===== src/rtl/vga_timing_ctrl.sv =====
// vga_timing_ctrl: VGA raster timing generator with pixel-enable divider and registered sync/DAC stage
// ports: clk, rst_n (async, active-low); rgb_in colour returned for pix_x/pix_y;
//        pix_x/pix_y/video_active current scan position; vga_hs/vga_vs active-low syncs;
//        vga_r/g/b 4-bit DAC drive; frame_tick one-clk pulse at start of vertical blanking
module vga_timing_ctrl #(
   parameter int CLK_DIV  = 4,
   parameter int H_SYNC   = 96,
   parameter int H_BACK   = 48,
   parameter int H_ACTIVE = 640,
   parameter int H_FRONT  = 16,
   parameter int V_SYNC   = 2,
   parameter int V_BACK   = 33,
   parameter int V_ACTIVE = 480,
   parameter int V_FRONT  = 10
) (
   input  logic       clk,
   input  logic       rst_n,
   input  logic [7:0] rgb_in,
   output logic [9:0] pix_x,
   output logic [8:0] pix_y,
   output logic       video_active,
   output logic       vga_hs,
   output logic       vga_vs,
   output logic [3:0] vga_r,
   output logic [3:0] vga_g,
   output logic [3:0] vga_b,
   output logic       frame_tick
);
   localparam logic [3:0]  DIV_LAST   = 4'(CLK_DIV - 1);
   localparam logic [9:0]  H_LAST     = 10'(H_SYNC + H_BACK + H_ACTIVE + H_FRONT - 1);
   localparam logic [9:0]  V_LAST     = 10'(V_SYNC + V_BACK + V_ACTIVE + V_FRONT - 1);
   localparam logic [9:0]  H_START    = 10'(H_SYNC + H_BACK);
   localparam logic [9:0]  V_START    = 10'(V_SYNC + V_BACK);
   localparam logic [10:0] H_END      = 11'(H_SYNC + H_BACK + H_ACTIVE);
   localparam logic [10:0] V_END      = 11'(V_SYNC + V_BACK + V_ACTIVE);
   localparam logic [9:0]  V_VIS_LAST = 10'(V_SYNC + V_BACK + V_ACTIVE - 1);
   localparam logic [9:0]  H_SYNC_END = 10'(H_SYNC);
   localparam logic [9:0]  V_SYNC_END = 10'(V_SYNC);
   logic [3:0] div_cnt;
   logic [9:0] h_cnt;
   logic [9:0] v_cnt;
   logic       pix_en;
   logic       h_wrap;
   logic       v_wrap;
   always_comb begin
      pix_en       = (CLK_DIV == 1) || (div_cnt == DIV_LAST);
      h_wrap       = h_cnt == H_LAST;
      v_wrap       = v_cnt == V_LAST;
      // end bounds compared at 11 bits so a total of exactly 1024 still works
      video_active = h_cnt >= H_START && {1'b0, h_cnt} < H_END &&
                     v_cnt >= V_START && {1'b0, v_cnt} < V_END;
      pix_x        = video_active ? h_cnt - H_START : '0;
      pix_y        = video_active ? 9'(v_cnt - V_START) : '0;
   end
   always_ff @(posedge clk or negedge rst_n) begin
      if (!rst_n) begin
         div_cnt    <= '0;
         h_cnt      <= '0;
         v_cnt      <= '0;
         vga_hs     <= 1'b1;
         vga_vs     <= 1'b1;
         vga_r      <= '0;
         vga_g      <= '0;
         vga_b      <= '0;
         frame_tick <= 1'b0;
      end else begin
         div_cnt    <= pix_en ? '0 : div_cnt + 4'd1;
         frame_tick <= pix_en && h_wrap && v_cnt == V_VIS_LAST;
         if (pix_en) begin
            h_cnt  <= h_wrap ? '0 : h_cnt + 10'd1;
            if (h_wrap)
               v_cnt <= v_wrap ? '0 : v_cnt + 10'd1;
            // sync and colour share one register stage so they stay pixel-aligned
            vga_hs <= !(h_cnt < H_SYNC_END);
            vga_vs <= !(v_cnt < V_SYNC_END);
            vga_r  <= video_active ? {rgb_in[7:5], rgb_in[7]} : '0;
            vga_g  <= video_active ? {rgb_in[4:2], rgb_in[4]} : '0;
            vga_b  <= video_active ? {rgb_in[1:0], rgb_in[1:0]} : '0;
         end
      end
   end
endmodule


===== config.mk =====
export PLATFORM = ihp-sg13g2
export DESIGN_NAME = vga_timing_ctrl
export DESIGN_NICKNAME = d
export VERILOG_FILES = /design/src/rtl/vga_timing_ctrl.sv
export SDC_FILE = /design/constraint.sdc
export NUM_CORES = 1
export LEC_CHECK = 0
export ABC_AREA = 1
export BUFFER_PORTS_ARGS = -buffer_cell sg13g2_buf_4
export CORE_MARGIN = 24
export CORE_UTILIZATION = 56
export CTS_BUF_LIST = sg13g2_buf_4
export CTS_CLUSTER_SIZE = 6
export DETAILED_ROUTE_END_ITERATION = 10
export PLACE_DENSITY = 0.83
export SLEW_MARGIN = 5
export SYNTH_ARGS = -nofsm -noshare
export SYNTH_HDL_FRONTEND = slang
export SYNTH_SLANG_ARGS = --single-unit
export TNS_END_PERCENT = 20

===== constraint.sdc =====
create_clock -name clk -period 1.3 [get_ports clk]
set_clock_uncertainty 0.15 [all_clocks]
set_input_delay 0.195 -clock clk [delete_from_list [all_inputs] [get_ports clk]]
set_output_delay 0.195 -clock clk [all_outputs]
set_load 0.005 [all_outputs]

==> impl_metrics.csv <==
group,metric,value,unit
clock_network,cts_max_level,3,
worst_setup_path,crit_arrival,1270,ps
synthesis,synth_area_per_cell,13.92,um2
floorplanning,taps,0,
floorplanning,row_count,20,
route,wl_per_cell,22.05,um
route,drc,0,
grt,grt_pass1_vias,1978,
floorplanning,die_h,127.8,um
clock_network,clkTransAtPathRegs,40,ps
worst_setup_path,r2r-start,"div_cnt[0]",
sta,worst_pin_slew,241.6,ps
floorplanning,io_pins,45,
run,max-cap-violations,0,
layout,final_cell_mix,"buf_4, buf_1, nand2_1, inv_1, dfrbpq_1",
route,routed_wl,8.094,mm
synthesis,ys_seq_area_share,48.12,%
clock_network,cts_buffers,9,
synthesis,synth-main-ff-cell,"dfrbpq_1",
worst_setup_path,reg2reg_slack,-20,ps
sta,rsz0062_at_grt,"yes",
grt,antenna_found_initial,0,
sta,hold_violations,0,
route,first_pass_iters,4,
layout,final_core_util,82.50,%
worst_setup_path,ff2ff_path_depth,9,
power,p_leak,108.1,nW
sta,slew_violations,0,
layout,num_antenna_cells,0,
min_path,min_path_type,"primary input to flop",
sta,worst_slack,-312.8,ps
synthesis,synth.distinct_cells,22,
clock_network,cts_tree,"done",
synthesis,netlist_top_cells_area,"dfrbpq_1, nand2_1, nor2_1, inv_1, o21ai_1",
sta,relSlewSlack,90.36,%
run_status,status,"finished, violations left",
worst_setup_path,endpoint,"pix_y[0]",
place,dp_hpwl,5.777,mm
worst_setup_path,worstSetupPathType,"flop to primary output",
worst_setup_path,worst_setup_path_end_kind,"primary output",
route,drt_iter0_markers,162,
worst_setup_path,r2r-end,"v_cnt[3]",
run_status,failed_checks,"negative setup slack",
synthesis,netlist_instances,256,
grt,grt_pass1_wl,12.35,mm
synthesis,syn_area,3563,um2
worst_setup_path,crit_path_start_kind,"flop",
floorplanning,core,6024,um2
place,gp_congestion,0.4820,
grt,grt_max_degree,9,
worst_setup_path,crit_required,950,ps
power,p_per_area,402.9,nW/um2
worst_setup_path,cp_max_fo,8,
sta,drv_fanout,0,
place,post-place-ws,-103.4,ps
synthesis,synth-seq-cells,35,
layout,final_common_cell,"buf_4",
sta,fin_crit_sh,124.1,%
synthesis,synth_top_area_cell,"dfrbpq_1",
clock_network,cts_root_buffer,"buf_4",
layout,nets,374,
route,vias_per_cell,5.477,
min_path,min_path_cells,3,
layout,syn_to_final_growth,39.46,%
worst_setup_path,startpoint,"v_cnt[5]",
synthesis,synth_nets,266,
synthesis,synth_top_area_share,48.12,%
floorplanning,dieArea,16330,um2
sta,fin_crit,1613,ps
clock_network,insertion_delay,220,ps
sta,clock.fmax,620.0,MHz
place,numPortBuffers,44,
layout,drive_gt1_share,29.70,%
clock_network,max-clock-path-buffers,2,
grt,grt_util_all_layers,6.892,%
route,ant_nets,0,
floorplanning,start_util,59.16,%
sta,finalSetupViolations,30,
power,peakVddDrop,3996,uV
synthesis,yosysWarnings,1,
grt,grt.overflow.total,0,
route,vias,2010,
clock_network,clock_sinks,35,
floorplanning,dieWidth,127.8,um
routing by layer:
layer / track usage [%] / routed length, um / share of wire [%]
Metal3: 9.430 / 3194 / 39
Metal5: 0 / 0 / 0
Metal2: 19.20 / 4520 / 56
Metal4: 0.1446 / 379 / 4.7
report_power, final:
| group | internal, mW | switching [mW] |
|---|---|---|
| clock | 0.265 | 0.260 |
| sequential | 1.43 | 0 |
| combinational | 0.0245 | 0.0180 |
through the flow:
| stage | setup TNS [ps] | area (um2) | hold WS (ps) | total power [mW] | std cells |
|---|---|---|---|---|---|
| 2_1_floorplan | 0 | 3563 | 108.0 | 1.450 | 256 |
| 3_3_place_gp | -1038 | 4463 | 117.8 | 1.479 | 342 |
| 3_5_place_dp | -1270 | 4463 | 123.3 | 1.480 | 342 |
| 4_1_cts | -5393 | 4864 | 0.1062 | 1.994 | 372 |
| 5_1_grt | -9028 | 4970 | 3.599 | 2.056 | 367 |
| 6_report | -5455 | 4970 | 10.28 | 2.002 | 367 |
state kept, by name (all words and copies together), names as in the netlist:
signal      count
h_cnt          10
v_cnt          10
div_cnt         4
vga_g           3
vga_r           3
vga_b           2
frame_tick      1
vga_hs          1
vga_vs          1
synthesized netlist by cell type, types with 2 or more instances:
master	number
nand2_1	49
nor2_1	32
xnor2_1	10
a21oi_1	12
buf_8	3
nor2_2	4
xor2_1	2
inv_2	3
inv_1	41
o21ai_1	17
nand3_1	12
nand2_2	7
nand4_1	5
nor2b_1	5
buf_1	6
dfrbpq_1	35
nor3_1	8
repair_timing:
action | in CTS | in global routing
hold endpoints to repair | 4 | 2
gates cloned | 0 | 0
hold buffers | 4 | 2
setup buffers | 12 | 0
endpoints found under the setup margin | 32 | 46
resized for setup | 20 | 24
pin swaps | 4 | 8
how the worst min path moves through the flow:
stage	to	startpoint	slack, ps
2_1_floorplan	div_cnt[1]	div_cnt[1]	110
3_3_place_gp	div_cnt[1]	div_cnt[1]	120
3_5_place_dp	div_cnt[0]	div_cnt[0]	120
4_1_cts	vga_g[1]	rgb_in[2]	0.1
5_1_grt	vga_g[1]	rgb_in[2]	4
6_report	vga_g[1]	rgb_in[2]	10
cell type report:
type	count	area, um2
Fill cell	233	1054
Timing Repair Buffer	107	1237
Clock inverter	5	27.22
Sequential cell	35	1725
Inverter	44	248.6
Clock buffer	9	130.6
Multi-Input combinational cell	167	1600
critical path: stages, from the launching register on:
cell,delay (ps)
dfrbpq_2,200
nor2_2,80
nand3_1,120
nor2_2,90
a21oi_2,80
nor2_2,60
nand2_2,90
buf_8,110
buf_8,70
nor2_2,60
buf_8,80
cell families after synthesis:
family	count (synthesis)	synth area share (%)
xor+xnor	12	4.888
compound gates	31	8.095
flops	35	48.12
simple gates	124	28.41
buf+inv	54	10.49
Note: power is estimated with default switching activity, not from simulation.
